[src/rtl/upc_checkout_monitor.sv]
// -----------------------------------------------------------------------------
// upc_checkout_monitor
//
// Purpose:
//   Clocked checkout monitor. It accepts one item code per cycle on item_valid
//   and looks the code up in the parameter-defined valid, discount and
//   expensive sets. It registers the per-item discount/stolen/invalid flags,
//   keeps saturating statistics counters, and drives a latched theft alarm.
//   The alarm sets once STOLEN_LIMIT stolen items have been seen since the
//   last alarm clear.
//
// Ports:
//   clk            in   system clock, rising edge
//   reset          in   asynchronous, active-high reset
//   item_valid     in   item_code/marked sampled on this edge
//   item_code      in   [CODE_W] UPC code of the scanned item
//   marked         in   security mark present on the item
//   alarm_clr      in   clears alarm and strike count
//   cnt_clr        in   clears scan/discount/stolen counters
//   out_valid      out  result flags are meaningful this cycle
//   discount       out  item valid and discounted
//   stolen         out  item valid, expensive and unmarked
//   invalid        out  item code not in the valid set
//   alarm          out  latched theft alarm
//   scan_count     out  [CNT_W] valid items accepted (saturating)
//   discount_count out  [CNT_W] discounted items accepted (saturating)
//   stolen_count   out  [CNT_W] stolen items accepted (saturating)
// -----------------------------------------------------------------------------
module upc_checkout_monitor #(
    parameter int                      CODE_W         = 3,
    parameter int                      CNT_W          = 8,
    parameter logic [(1<<CODE_W)-1:0]  DISCOUNT_MASK  = 'hA2,
    parameter logic [(1<<CODE_W)-1:0]  EXPENSIVE_MASK = 'h49,
    parameter logic [(1<<CODE_W)-1:0]  VALID_MASK     = 'h7F,
    parameter int                      STOLEN_LIMIT   = 2
) (
    input  logic              clk,
    input  logic              reset,
    input  logic              item_valid,
    input  logic [CODE_W-1:0] item_code,
    input  logic              marked,
    input  logic              alarm_clr,
    input  logic              cnt_clr,
    output logic              out_valid,
    output logic              discount,
    output logic              stolen,
    output logic              invalid,
    output logic              alarm,
    output logic [CNT_W-1:0]  scan_count,
    output logic [CNT_W-1:0]  discount_count,
    output logic [CNT_W-1:0]  stolen_count
);

    localparam int                  STRIKE_W = $clog2(STOLEN_LIMIT + 1);
    localparam logic [STRIKE_W-1:0] LIMIT_S  = STRIKE_W'(STOLEN_LIMIT);

    // ---------------------------------------------------------------------
    // Lookup on the sampled inputs
    // ---------------------------------------------------------------------
    logic is_v;
    logic is_d;
    logic is_s;

    always_comb begin
        is_v = VALID_MASK[item_code];
        is_d = is_v & DISCOUNT_MASK[item_code];
        is_s = is_v & EXPENSIVE_MASK[item_code] & ~marked;
    end

    // ---------------------------------------------------------------------
    // Per-item result flags. They are not held: an idle edge clears them.
    // ---------------------------------------------------------------------
    logic out_valid_reg;
    logic discount_reg;
    logic stolen_reg;
    logic invalid_reg;

    always_ff @(posedge clk or posedge reset) begin
        if (reset) begin
            out_valid_reg <= 1'b0;
            discount_reg  <= 1'b0;
            stolen_reg    <= 1'b0;
            invalid_reg   <= 1'b0;
        end else begin
            out_valid_reg <= item_valid;
            discount_reg  <= item_valid & is_d;
            stolen_reg    <= item_valid & is_s;
            invalid_reg   <= item_valid & ~is_v;
        end
    end

    // ---------------------------------------------------------------------
    // Statistics counters: index 0 = scan, 1 = discount, 2 = stolen.
    // cnt_clr wins over an increment on the same edge.
    // ---------------------------------------------------------------------
    logic [2:0]       cnt_inc;
    logic [CNT_W-1:0] cnt_reg  [3];
    logic [CNT_W-1:0] cnt_next [3];

    assign cnt_inc = {is_s, is_d, is_v};

    generate
        for (genvar gi = 0; gi < 3; gi++) begin : g_cnt
            always_comb begin
                cnt_next[gi] = cnt_reg[gi];
                if (cnt_clr) begin
                    cnt_next[gi] = '0;
                end else if (item_valid && cnt_inc[gi] && !(&cnt_reg[gi])) begin
                    cnt_next[gi] = cnt_reg[gi] + CNT_W'(1);
                end
            end

            always_ff @(posedge clk or posedge reset) begin
                if (reset) begin
                    cnt_reg[gi] <= '0;
                end else begin
                    cnt_reg[gi] <= cnt_next[gi];
                end
            end
        end
    endgenerate

    // ---------------------------------------------------------------------
    // Strike counter and latched alarm. alarm_clr is applied before the
    // current item, so a stolen item on the clearing edge counts as strike 1.
    // ---------------------------------------------------------------------
    logic [STRIKE_W-1:0] strike_reg;
    logic [STRIKE_W-1:0] strike_base;
    logic [STRIKE_W-1:0] strike_next;
    logic                alarm_reg;
    logic                alarm_next;
    logic                stolen_hit;

    always_comb begin
        stolen_hit  = item_valid & is_s;
        strike_base = alarm_clr ? '0 : strike_reg;
        strike_next = strike_base;
        if (stolen_hit && strike_base != LIMIT_S) begin
            strike_next = strike_base + STRIKE_W'(1);
        end
        alarm_next = alarm_clr ? 1'b0 : alarm_reg;
        if (stolen_hit && strike_next >= LIMIT_S) begin
            alarm_next = 1'b1;
        end
    end

    always_ff @(posedge clk or posedge reset) begin
        if (reset) begin
            strike_reg <= '0;
            alarm_reg  <= 1'b0;
        end else begin
            strike_reg <= strike_next;
            alarm_reg  <= alarm_next;
        end
    end

    // ---------------------------------------------------------------------
    // Outputs (all straight from registers)
    // ---------------------------------------------------------------------
    assign out_valid      = out_valid_reg;
    assign discount       = discount_reg;
    assign stolen         = stolen_reg;
    assign invalid        = invalid_reg;
    assign alarm          = alarm_reg;
    assign scan_count     = cnt_reg[0];
    assign discount_count = cnt_reg[1];
    assign stolen_count   = cnt_reg[2];

endmodule

[config.mk]
export PLATFORM = asap7
export DESIGN_NAME = upc_checkout_monitor
export DESIGN_NICKNAME = d
export VERILOG_FILES = /design/src/rtl/upc_checkout_monitor.sv
export SDC_FILE = /design/constraint.sdc
export NUM_CORES = 1
export LEC_CHECK = 0
export ABC_CLOCK_PERIOD_IN_PS = 290
export BUFFER_PORTS_ARGS = -buffer_cell BUFx2_ASAP7_75t_R
export CAP_MARGIN = 20
export CORE_ASPECT_RATIO = 1.25
export CORE_MARGIN = 2
export CORE_UTILIZATION = 30
export CORNER = TC
export CTS_BUF_LIST = BUFx8_ASAP7_75t_R
export DETAILED_ROUTE_END_ITERATION = 10
export SLEW_MARGIN = 40
export SYNTH_ARGS = -nofsm -noshare
export SYNTH_HDL_FRONTEND = slang
export SYNTH_SLANG_ARGS = --single-unit
export TNS_END_PERCENT = 100
[constraint.sdc]
# times in ps, capacitances in fF
create_clock -name clk -period 290 [get_ports clk]
set_input_delay 29 -clock clk [delete_from_list [all_inputs] [get_ports clk]]
set_output_delay 29 -clock clk [all_outputs]
set_load 2 [all_outputs]
Yosys cells after proc, flatten, opt, wreduce, memory -nomap -nowiden. Memories as Yosys holds them, arrays and structs flattened. Cells that the tools add are included. Widths: inputs -> output; s select.

Word-level logic and storage cells: 58. Memories kept: 3. Flip-flop bits (word level): 31. Output and inout port bits: 29. Bits in read-only memories: 24. Bits in latches: 0. Bits in writable memories: 0.

Div/mod/pow operators: 0. Multiply operators: 0. $lt $le $gt $ge: 2. $add $sub $neg: 4. Mux-type cells: 13. Eq/ne operators: 1. Bitwise gates (word level): 8. Reductions and logical operators: 18. Shift-type cells: 0.

Memories: (name not given) (depth 8, width 1, rd ports 1, clocked after memory_dff 0, wr ports 0, line 67) `is_s = is_v & EXPENSIVE_MASK[item_code] & ~marked;`; (name not given) (depth 8, width 1, rd ports 1, clocked after memory_dff 0, wr ports 0, line 66) `is_d = is_v & DISCOUNT_MASK[item_code];`; (name not given) (depth 8, width 1, rd ports 1, clocked after memory_dff 0, wr ports 0, line 65) `is_v = VALID_MASK[item_code];`.

Operator list (count): $mux 8 (6); $add 8x1->8 const B (3); $reduce_and 8->1 (3); $logic_and 1x1->1 (8); $reduce_bool 2->1 (4); $and 1x1->1 (6); $mux 1 (5); $lt 3x4->1 const B (1); $mux 2 (2); $logic_not 1->1 (3); $add 2x1->2 const B (1); $ge 2x2->1 const B (1); $ne 2x2->1 const B (1); $not 1->1 (2).

Depth between registers and ports, before layout. Gate-level depths: netlist (run 1).

Word-level depth: 10. Depth in mapped cells: 6. Gate-level depth less buffers: 6.

Worst setup path before layout (run 1). OpenSTA, ideal clock, no wires.

Path type: reg-to-reg. Start: register cnt_reg (netlist bit scan_count[1]). End: register cnt_reg (netlist bit scan_count[2]). Cell stages (with the launch flop): 6. Clock period less this slack: 250.1 ps. Data arrival time: 222.9 ps. Path slack: 39.9 ps. Library setup time: 27.2 ps. Buffers on the path: 1. Path through: DFFASRHQNx1 OR5x1 OA211x2 BUFx6f AND4x2 NOR3x2.

Word-level cells in the longest chain between the ends: 4.

RTL lines: start: declaration (line 97) `logic [CNT_W-1:0] cnt_reg [3];`; start signal: indexed assignment (line 117) `cnt_reg[gi] <= cnt_next[gi];`; branches (longest 4 deep; another with $add 8x1->8).

Several ways; the timed one is not identified. The select of a mux whose other input is x is not followed. A chain may end at the register's enable or synchronous reset.

Worst setup path in the final report (run 1).
Start: register cnt_reg (netlist bit scan_count[4]). End: register cnt_reg (netlist bit scan_count[2]).

Word-level cells in the longest chain between the ends: 4.

RTL lines: $reduce_and 8->1 (line 108) `end else if (item_valid && cnt_inc[gi] && !(&cnt_reg[gi])) begin`; $logic_not 1->1 (line 108); $logic_and 1x1->1 (line 108); $reduce_bool 2->1 (no line).

No other way between the ends.

==> metrics.txt, run 1 <==
status=complete, no violations; Distinct cells, synth=29; vias=1700; CP cell instances=OR5x1 -> OA211x2 -> NAND2x2 -> OA21x2 -> NOR3x2; Core Region=77.16 um^2; final slew viol count=0; IO buf count=37; Crit-path slowest cell=DFFASRHQNx1; first-pass GRT wire length=772 um; CP Capture Type=register; WL/cell=1.511 um; Setup Skew=2.051 ps; Synth warnings=1; Setup TNS=0 ps; Cell Count, Final, Fillers Out=317; clk sinks=31; placed cells=309; Crit path max-delay family=simple AND/OR/NAND/NOR gates; CP bufs+invs=0; vias per inst=5.363; critical path's largest stage delay=72 ps; post-layout min period=254.2 ps; min-delay worst type=in2reg; # DRC=0; clk buf depth=2; FF/Latch Area=11.75 um^2; CP required=332 ps; fin crit share=87.66%; clock-pin slew on the worst setup and hold paths=14 ps; share of cells above drive strength 1=33.47%; Clock Latency Late Sink=47 ps; Die Ht=14.05 um; Slew HR=63.01%; CTS buffer count=5; Final WS setup=35.77 ps; starting density of the core=31.43%; num ports=38; GRT overflow=0; largest net degree at the start of global routing=32; Setup Buffers After CTS=0; Die ar.=169.2 um^2; FILL cells=426; Leak=22.61 nW; CTS tree=built; sequential fraction of the synthesis area=48.47%; multi-input logic area=10.16 um^2; worst path arrival time=296 ps; Max-Cap Viols=0; Avg Cell Area, Syn=0.1418 um^2; RSZ-0062 raised after global routing=false; endpoints failing setup=0; Antenna Nets Post-Route=0; final-report hold violation count=0; ys async rst share=100.0%; Std-Cell Rows=36; Pre-antenna DRT Iters=2; # diodes=0; nets=254; Peak VDD IR=0.002231 V; gpl congestion=0.5185; DP Wirelength=371.9 um; synthesis-to-finish area growth=29.22%; initial DRC count=34; synthesis-stage register bit count=31; synthesized area=24.25 um^2; Main synth FF type=DFFASRHQNx1; Tot GR Track Use=3.542%; Root Buffer Master=BUFx8; DRT Wirelength=479 um; worst-path fanout max=6; Worst Tran Pin Value=118.4 ps; pre-CTS setup slack=36.56 ps; Post-Syn Instances=171; fmax=3933 MHz; Finished Core Util=40.61%; dpl cell area=30.15 um^2; CP Class=reg2reg; number of global-route vias before repair=1611; PwrDens=7043 nW/um^2; H-Tree Depth=2; die width=12.04 um; final instance area=31.33 um^2; startpoint class of the critical path=register
-- placed cells by master, fill, tap and decap left out, drive strengths merged --
cell type,netlist,routed
AND4,2,2
OR4,9,9
AO21,1,1
OR5,3,3
OA21,9,9
NOR2,11,11
AND2,3,3
BUF,5,48
NOR3,1,1
AND3,7,7
OAI21,8,8
AOI21,4,4
NAND3,1,1
OR3,13,13
TIEHI,1,31
OR2,5,5
OA211,6,6
INV,39,40
XNOR2,7,7
DFFASRHQN,31,31
NAND2,5,5
-- area by class of cell --
| cell class | instances | share of cell area, % |
|---|---|---|
| flip-flops and latches | 31 | 37.51 |
| multi-input cells | 95 | 32.43 |
| repair buffers | 42 | 9.958 |
| well taps | 72 | 6.701 |
| inverters | 39 | 5.537 |
| tie cells | 31 | 4.328 |
| clock buffers | 6 | 3.350 |
| clock inverters | 1 | 0.1861 |
-- cells by family after synthesis --
group	Yosys count	share of synthesized area (%)
flops	31	48.47
xor+xnor	7	4.871
simple gates	60	24.23
other cells	1	0.1804
buf+inv	44	9.441
compound gates	28	12.81
-- through the flow --
step           total power [mW]  hold WS, ps
6_report                 0.2207       0.6712
5_1_grt                  0.2292       0.8013
4_1_cts                  0.2234       0.5881
3_5_place_dp             0.1078        39.41
3_3_place_gp             0.1078        40.08
2_1_floorplan            0.1008        18.62
-- path summary, 6_finish.rpt --
| kind | start | endpoint | slack [ps] | cells past startpoint |
|---|---|---|---|---|
| worst max-delay path | scan_count[4]$_DFFE_PP0P_ | scan_count[2]$_DFFE_PP0P_ | 36 | 5 |
| min in group asynchronous | reset | stolen_count[6]$_DFFE_PP0P_ | 16 | 3 |
| max in group asynchronous | reset | scan_count[7]$_DFFE_PP0P_ | 248 | 3 |
| worst min-delay path | alarm_clr | strike_reg[1]$_DFF_PP0_ | 0.7 | 2 |
| worst min register to register | stolen_count[7]$_DFFE_PP0P_ | stolen_count[7]$_DFFE_PP0P_ | 63 | 1 |
| worst max register to register | scan_count[4]$_DFFE_PP0P_ | scan_count[2]$_DFFE_PP0P_ | 36 | 5 |
-- layer usage --
layer  track usage [%]  wire (um)  share of wire, %  vias up
M1                   -          -                 -      663
M2               7.667        193                40      921
M3               6.698        223                47       94
M4               1.707         46               9.6       22
M5               1.303         17               3.5        0
M6                   0          0                 0        0
M7                   0          0                 0        -
-- where the power goes --
group | switching (mW) | internal [mW] | total, mW
registers | 0.00198 | 0.0755 | 0.0775
clock network | 0.0438 | 0.0708 | 0.115
logic | 0.0185 | 0.0101 | 0.0286
-- timing repair --
item / in CTS / in global routing
hold buffers: 1 / 0
endpoints found under the hold margin: 1 / 0
resized for setup: 0 / 0
-- Yosys cell counts (all sizes together) (2+ instances only) --
library cell / instances / area, um^2
OA21: 9 / 0.9185
OAI21: 8 / 0.9331
NOR2: 11 / 0.9623
NAND2: 5 / 0.4957
OR4: 9 / 0.9331
OR2: 5 / 0.4374
OR3: 13 / 1.152
OA211: 6 / 0.6998
AOI21: 4 / 0.4666
DFFASRHQN: 31 / 11.75
AND3: 7 / 0.6124
AND2: 3 / 0.2624
AND4: 2 / 0.2187
BUF: 5 / 0.5540
INV: 39 / 1.735
OR5: 3 / 0.3499
XNOR2: 7 / 1.181
Note: power is estimated with default switching activity, not from simulation.
==> run 2, diff against run 1 <==
--- a/config.mk
+++ b/config.mk
@@ -8,7 +8,6 @@
 export ABC_CLOCK_PERIOD_IN_PS = 290
 export BUFFER_PORTS_ARGS = -buffer_cell BUFx2_ASAP7_75t_R
 export CAP_MARGIN = 20
-export CORE_ASPECT_RATIO = 1.25
 export CORE_MARGIN = 2
 export CORE_UTILIZATION = 30
 export CORNER = TC
==> metrics.txt, run 2 (synthesized netlist as in run 1, its figures left out) <==
Peak VDD IR=0.001878 V (was 0.002231 V); clk buf depth=2 (unchanged); H-Tree Depth=2 (unchanged); Cell Count, Final, Fillers Out=307 (was 317); Core Region=76.98 um^2 (was 77.16 um^2); placed cells=300 (was 309); CP cell instances=OR5x1 -> OA211x2 -> NAND2x2 -> OA21x2 -> NOR3x2 (unchanged); # diodes=0 (unchanged); Setup Skew=1.704 ps (was 2.051 ps); Slew HR=64.19% (was 63.01%); Std-Cell Rows=32 (was 36); CP required=332 ps (about the same); CTS buffer count=5 (unchanged); IO buf count=37 (unchanged); endpoints failing setup=0 (unchanged); Die Ht=12.99 um (was 14.05 um); CP Capture Type=register (unchanged); GRT overflow=0 (unchanged); nets=253 (was 254); initial DRC count=36 (was 34); startpoint class of the critical path=register (unchanged); hold bufs inserted after CTS=1 (unchanged); RSZ-0062 raised after global routing=false (unchanged); Max-Cap Viols=0 (unchanged); largest net degree at the start of global routing=32 (unchanged); share of cells above drive strength 1=32.51% (was 33.47%); Die ar.=168.7 um^2 (was 169.2 um^2); Leak=22.13 nW (was 22.61 nW); final instance area=30.82 um^2 (was 31.33 um^2); Finished Core Util=40.04% (was 40.61%); worst path arrival time=295 ps (was 296 ps); Pre-antenna DRT Iters=2 (unchanged); gpl congestion=0.5542 (was 0.5185); most frequent cells in the layout=INVx1 (38), BUFx2 (38), DFFASRHQNx1 (31), TIEHIx1 (31), OR3x1 (12) (was BUFx2 (38), INVx1 (37), DFFASRHQNx1 (31), TIEHIx1 (31), OR3x1 (12)); fmax=3954 MHz (was 3933 MHz); Worst Tran Pin Value=114.6 ps (was 118.4 ps); DRT Wirelength=482 um (was 479 um); clock-pin slew on the worst setup and hold paths=13 ps (was 14 ps); Crit path max-delay family=simple AND/OR/NAND/NOR gates (unchanged); CTS tree=built (unchanged); final slew viol count=0 (unchanged); WL/cell=1.570 um (was 1.511 um); DP Wirelength=378.1 um (was 371.9 um); CP Class=reg2reg (unchanged); die width=12.99 um (was 12.04 um); # DRC=0 (unchanged); Clock Latency Late Sink=46 ps (was 47 ps); CP bufs+invs=0 (unchanged); PwrDens=6706 nW/um^2 (was 7043 nW/um^2); number of global-route vias before repair=1550 (was 1611); vias per inst=5.420 (was 5.363); synthesis-to-finish area growth=27.12% (was 29.22%); Root Buffer Master=BUFx8 (unchanged); Antenna Nets Post-Route=0 (unchanged); first-pass GRT wire length=760 um (was 772 um); final-report hold violation count=0 (unchanged); critical path's largest stage delay=72 ps (about the same); vias=1664 (was 1700); Crit-path slowest cell=DFFASRHQNx1 (unchanged); Setup TNS=0 ps (unchanged); worst-path fanout max=6 (unchanged); min-delay worst type=in2reg (unchanged); post-layout min period=252.9 ps (was 254.2 ps); Tot GR Track Use=3.548% (was 3.542%); starting density of the core=31.50% (was 31.43%); Setup Buffers After CTS=0 (unchanged); dpl cell area=29.83 um^2 (was 30.15 um^2); fin crit share=87.21% (was 87.66%); CTS resizes=0 (unchanged); status=complete, no violations (unchanged); num ports=38 (unchanged); clk sinks=31 (unchanged)
## run 2: cell count changes in the layout (fill, tap and decap cells not counted), sizes merged
cell / before / now
BUF: 48 / 46
## run 2: power by group
group | internal (mW) | total, mW | leakage, nW | switching (mW)
logic | 0.0101 | 0.0286 | 16.4 | 0.0185
clock network | 0.0591 | 0.101 | 1.22 | 0.0415
registers | 0.0755 | 0.0774 | 4.47 | 0.00192
## run 2: area by class of cell
| cell class | count | area [um^2] |
|---|---|---|
| multi-input combinational | 95 | 10.16 |
| sequential | 31 | 11.75 |
| inverter | 39 | 1.735 |
| clock inverter | 1 | 0.04374 |
| timing repair buffer | 41 | 3.033 |
| clock buffer | 5 | 0.8748 |
| fill | 450 | 46.16 |
| tie | 31 | 1.356 |
| tap | 64 | 1.866 |
## run 2: per-layer routing
| metal | global-route usage [%] | wire length, um | vias to the layer above |
|---|---|---|---|
| M2 | 7.380 | 190 | 910 |
| M4 | 2.023 | 44 | 24 |
| M3 | 6.817 | 232 | 72 |
| M7 | 0 | 0 | - |
| M1 | - | - | 658 |
| M6 | 0 | 0 | 0 |
| M5 | 1.195 | 15 | 0 |
## run 2: metrics by stage
stage / hold WS (ps) / total power [mW] / setup WS, ps
CTS: 0.6623 / 0.2095 / 37.40
floorplan: 18.62 / 0.1008 / 39.90
global route: 0.5702 / 0.2147 / 30.40
detailed placement: 41.43 / 0.1077 / 35.67
finish: 1.515 / 0.2067 / 37.10
global placement: 40.99 / 0.1075 / 38.74
## run 2: worst paths after layout
kind / startpoint / end / slack, ps / cells after the start
hold reg to reg: stolen_count[7]$_DFFE_PP0P_ / stolen_count[7]$_DFFE_PP0P_ / 63 / 1
setup / recovery: scan_count[4]$_DFFE_PP0P_ / scan_count[2]$_DFFE_PP0P_ / 37 / 5
max in group asynchronous: reset / out_valid$_DFF_PP0_ / 246 / 3
hold / removal: alarm_clr / strike_reg[1]$_DFF_PP0_ / 2 / 2
setup reg to reg: scan_count[4]$_DFFE_PP0P_ / scan_count[2]$_DFFE_PP0P_ / 37 / 5
min in group asynchronous: reset / discount_count[5]$_DFFE_PP0P_ / 15 / 3
==> run 3, diff against run 2 <==
--- a/config.mk
+++ b/config.mk
@@ -5,6 +5,7 @@
 export SDC_FILE = /design/constraint.sdc
 export NUM_CORES = 1
 export LEC_CHECK = 0
+export ABC_AREA = 1
 export ABC_CLOCK_PERIOD_IN_PS = 290
 export BUFFER_PORTS_ARGS = -buffer_cell BUFx2_ASAP7_75t_R
 export CAP_MARGIN = 20
==> metrics.txt, run 3 <==
fin crit share=89.78% (was 87.21%); ys async rst share=100.0% (unchanged); Avg Cell Area, Syn=0.1248 um^2 (was 0.1418 um^2); CP Class=reg2reg (unchanged); GRT overflow=0 (unchanged); min-delay worst type=in2reg (unchanged); final-report hold violation count=0 (unchanged); number of global-route vias before repair=1903 (was 1550); initial DRC count=42 (was 36); Die ar.=192.9 um^2 (was 168.7 um^2); worst path arrival time=303 ps (was 295 ps); # diodes=0 (unchanged); num ports=38 (unchanged); synthesis-stage register bit count=31 (unchanged); sequential fraction of the synthesis area=40.06% (was 48.47%); # DRC=0 (unchanged); Std-Cell Rows=36 (was 32); Worst R2R Start=scan_count[0]$_DFFE_PP0P_ (was scan_count[4]$_DFFE_PP0P_); Synth top area share=40.06% (was 48.47%); Clock Latency Late Sink=47 ps (was 46 ps); Worst Tran Pin Value=108.7 ps (was 114.6 ps); internal power=0.1456 mW (was 0.1448 mW); PwrDens=5919 nW/um^2 (was 6706 nW/um^2); CP Capture Type=register (unchanged); CP cell instances=NOR2x1 -> INVx2 -> NOR3x1 -> AOI21x1 -> INVx2 -> OAI21x1 -> NOR2x1 (was OR5x1 -> OA211x2 -> NAND2x2 -> OA21x2 -> NOR3x2); RSZ-0062 raised after global routing=false (unchanged); Pre-antenna DRT Iters=2 (unchanged); DRT Wirelength=553 um (was 482 um); post-layout min period=260.3 ps (was 252.9 ps); H-Tree Depth=2 (unchanged); largest net degree at the start of global routing=32 (unchanged); starting density of the core=30.71% (was 31.50%); Min-Delay Endpoint=out_valid$_DFF_PP0_ (was strike_reg[1]$_DFF_PP0_); Synth warnings=1 (unchanged); Finished Core Util=38.48% (was 40.04%); most frequent cells in the layout=INVx1 (53), NOR2x1 (41), BUFx2 (38), DFFASRHQNx1 (31), TIEHIx1 (31) (was INVx1 (38), BUFx2 (38), DFFASRHQNx1 (31), TIEHIx1 (31), OR3x1 (12)); IO buf count=37 (unchanged); critical path's largest stage delay=69 ps (was 72 ps); vias=2044 (was 1664); area leader, netlist=DFFASRHQNx1 (unchanged); Clock power frac=48.8% (was 48.7%); vias per inst=5.309 (was 5.420); synth cell count leaders=INVx1 (51), NOR2x1 (41), DFFASRHQNx1 (31), NAND2x1 (25), OAI21x1 (25) (was INVx1 (37), DFFASRHQNx1 (31), OR3x1 (12), NOR2x1 (11), OA21x2 (9)); CTS buffer count=5 (unchanged); gpl congestion=0.5204 (was 0.5542); CTS resizes=0 (unchanged); Die Ht=13.89 um (was 12.99 um); startpoint class of the critical path=register (unchanged); Core Region=95.53 um^2 (was 76.98 um^2); Max-Cap Viols=0 (unchanged); Tot GR Track Use=3.582% (was 3.548%); hold bufs inserted after CTS=1 (unchanged); net switching power=0.07194 mW (was 0.06192 mW); fmax=3841 MHz (was 3954 MHz); Comb power frac=16.0% (was 13.8%); WHS Path Cells=2 (unchanged); worst-path fanout max=8 (was 6); final instance area=36.76 um^2 (was 30.82 um^2); clk sinks=31 (unchanged); Final Power=0.2175 mW (was 0.2067 mW); DP Wirelength=441.7 um (was 378.1 um); largest cells by area after synthesis=DFFASRHQNx1 (40%), NOR2x1 (12%), OAI21x1 (9.9%), AOI21x1 (9.1%), INVx1 (7.6%) (was DFFASRHQNx1 (48%), INVx1 (6.7%), OR3x1 (4.3%), NOR2x1 (4.0%), OAI21x1 (3.8%)); synthesis-to-finish area growth=25.30% (was 27.12%); status=complete, no violations (unchanged); reg2reg setup slack=30 ps (was 37 ps); Post-Syn Instances=235 (was 171); Peak VDD IR=0.001741 V (was 0.001878 V); CTS tree=built (unchanged); Antenna Nets Post-Route=0 (unchanged); path depth of the worst reg2reg path=7 (was 5); nets=321 (was 253); Root Buffer Master=BUFx8 (unchanged); final slew viol count=0 (unchanged); most common cell after layout, fill and taps aside=INVx1; Flop pwr share=35.2% (was 37.5%); FF-to-FF End=scan_count[3]$_DFFE_PP0P_ (was scan_count[2]$_DFFE_PP0P_); dpl cell area=35.66 um^2 (was 29.83 um^2); clk buf depth=2 (unchanged); Distinct cells, synth=18 (was 29); Leak=25.19 nW (was 22.13 nW); count leader, synth=INVx1 (unchanged); Setup TNS=0 ps (unchanged); Setup Buffers After CTS=0 (unchanged); Final WS setup=29.65 ps (was 37.10 ps); Hold Startpoint=item_valid (was alarm_clr); Setup Skew=2.074 ps (was 1.704 ps); first-pass GRT wire length=915 um (was 760 um); CP required=332 ps (about the same); clock-pin slew on the worst setup and hold paths=14 ps (was 13 ps); pre-CTS setup slack=28.24 ps (was 35.67 ps); endpoints failing setup=0 (unchanged); share of cells above drive strength 1=21.41% (was 32.51%); synthesized area=29.34 um^2 (was 24.25 um^2); Crit-path slowest cell=DFFASRHQNx1 (unchanged); WL/cell=1.436 um (was 1.570 um); die width=13.89 um (was 12.99 um); Main synth FF type=DFFASRHQNx1 (unchanged); Sw Share=33.07% (was 29.96%); Slew HR=66.02% (was 64.19%)
==> run 3: cell types whose count changed in the layout (fill, tap and decap cells not counted), sizes merged, moves of 13 or more <==
| cell | before | now |
|---|---|---|
| INV | 40 | 57 |
| OAI21 | 8 | 25 |
| AOI21 | 4 | 23 |
| OR3 | 13 | 0 |
| NOR2 | 11 | 41 |
| NAND2 | 5 | 25 |
==> run 3: power by group through the flow <==
stage / Sequential, mW / Combinational [mW] / Clock (mW)
6_report: 0.0766 / 0.0348 / 0.106
4_1_cts: 0.0766 / 0.0354 / 0.109
3_5_place_dp: 0.0783 / 0.0351 / 0
5_1_grt: 0.0766 / 0.0374 / 0.113
3_3_place_gp: 0.0782 / 0.0349 / 0
2_1_floorplan: 0.0781 / 0.0267 / 0
==> run 3: cells by family after synthesis <==
group | Yosys count | share of synthesized area, %
AOI/OAI and AO/OA | 56 | 21.62
xor gates and xnor gates | 2 | 1.093
buffers and inverters | 57 | 8.946
DFF | 31 | 40.06
other | 1 | 0.1491
and+or+nand+nor | 88 | 28.13
==> run 3: layout make-up <==
cell class                 instances  area (um^2)
inverter                          54        2.406
clock inverter                     3       0.1458
tie                               31        1.356
timing repair buffer              43        3.208
sequential                        31        11.75
multi-input combinational        146        14.92
fill                             539        58.77
clock buffer                       5       0.8748
tap                               72        2.100
==> run 3: worst max path at each step <==
stage                                startpoint                           to  slack [ps]  cells past startpoint
floorplan           stolen_count[0]$_DFFE_PP0P_  stolen_count[0]$_DFFE_PP0P_          42                      7
finish                scan_count[0]$_DFFE_PP0P_    scan_count[3]$_DFFE_PP0P_          30                      7
CTS                   scan_count[0]$_DFFE_PP0P_    scan_count[3]$_DFFE_PP0P_          30                      7
global placement      scan_count[0]$_DFFE_PP0P_    scan_count[0]$_DFFE_PP0P_          32                      7
detailed placement    scan_count[0]$_DFFE_PP0P_    scan_count[3]$_DFFE_PP0P_          28                      7
global route          scan_count[0]$_DFFE_PP0P_    scan_count[0]$_DFFE_PP0P_          18                      7
==> run 3: critical path, delay by kind of cell, from the launching register on <==
family	cells	cell delay (ps)
flops	1	69
buf+inv	2	50
simple gates	3	67
compound gates	2	68
==> run 3: metrics by stage <==
stage	hold slack [ps]	instances
finish	8.134	385
global route	8.201	385
CTS	7.443	385
detailed placement	41.40	376
global placement	41.50	376
floorplan	18.62	265
==> run 3: metal layers <==
metal / wire, um / track usage, % / vias to the layer above
M7: 0 / 0 / -
M6: 0 / 0 / 0
M5: 27 / 1.247 / 0
M4: 41 / 1.706 / 27
M3: 251 / 6.681 / 83
M2: 232 / 7.935 / 1094
M1: - / - / 840
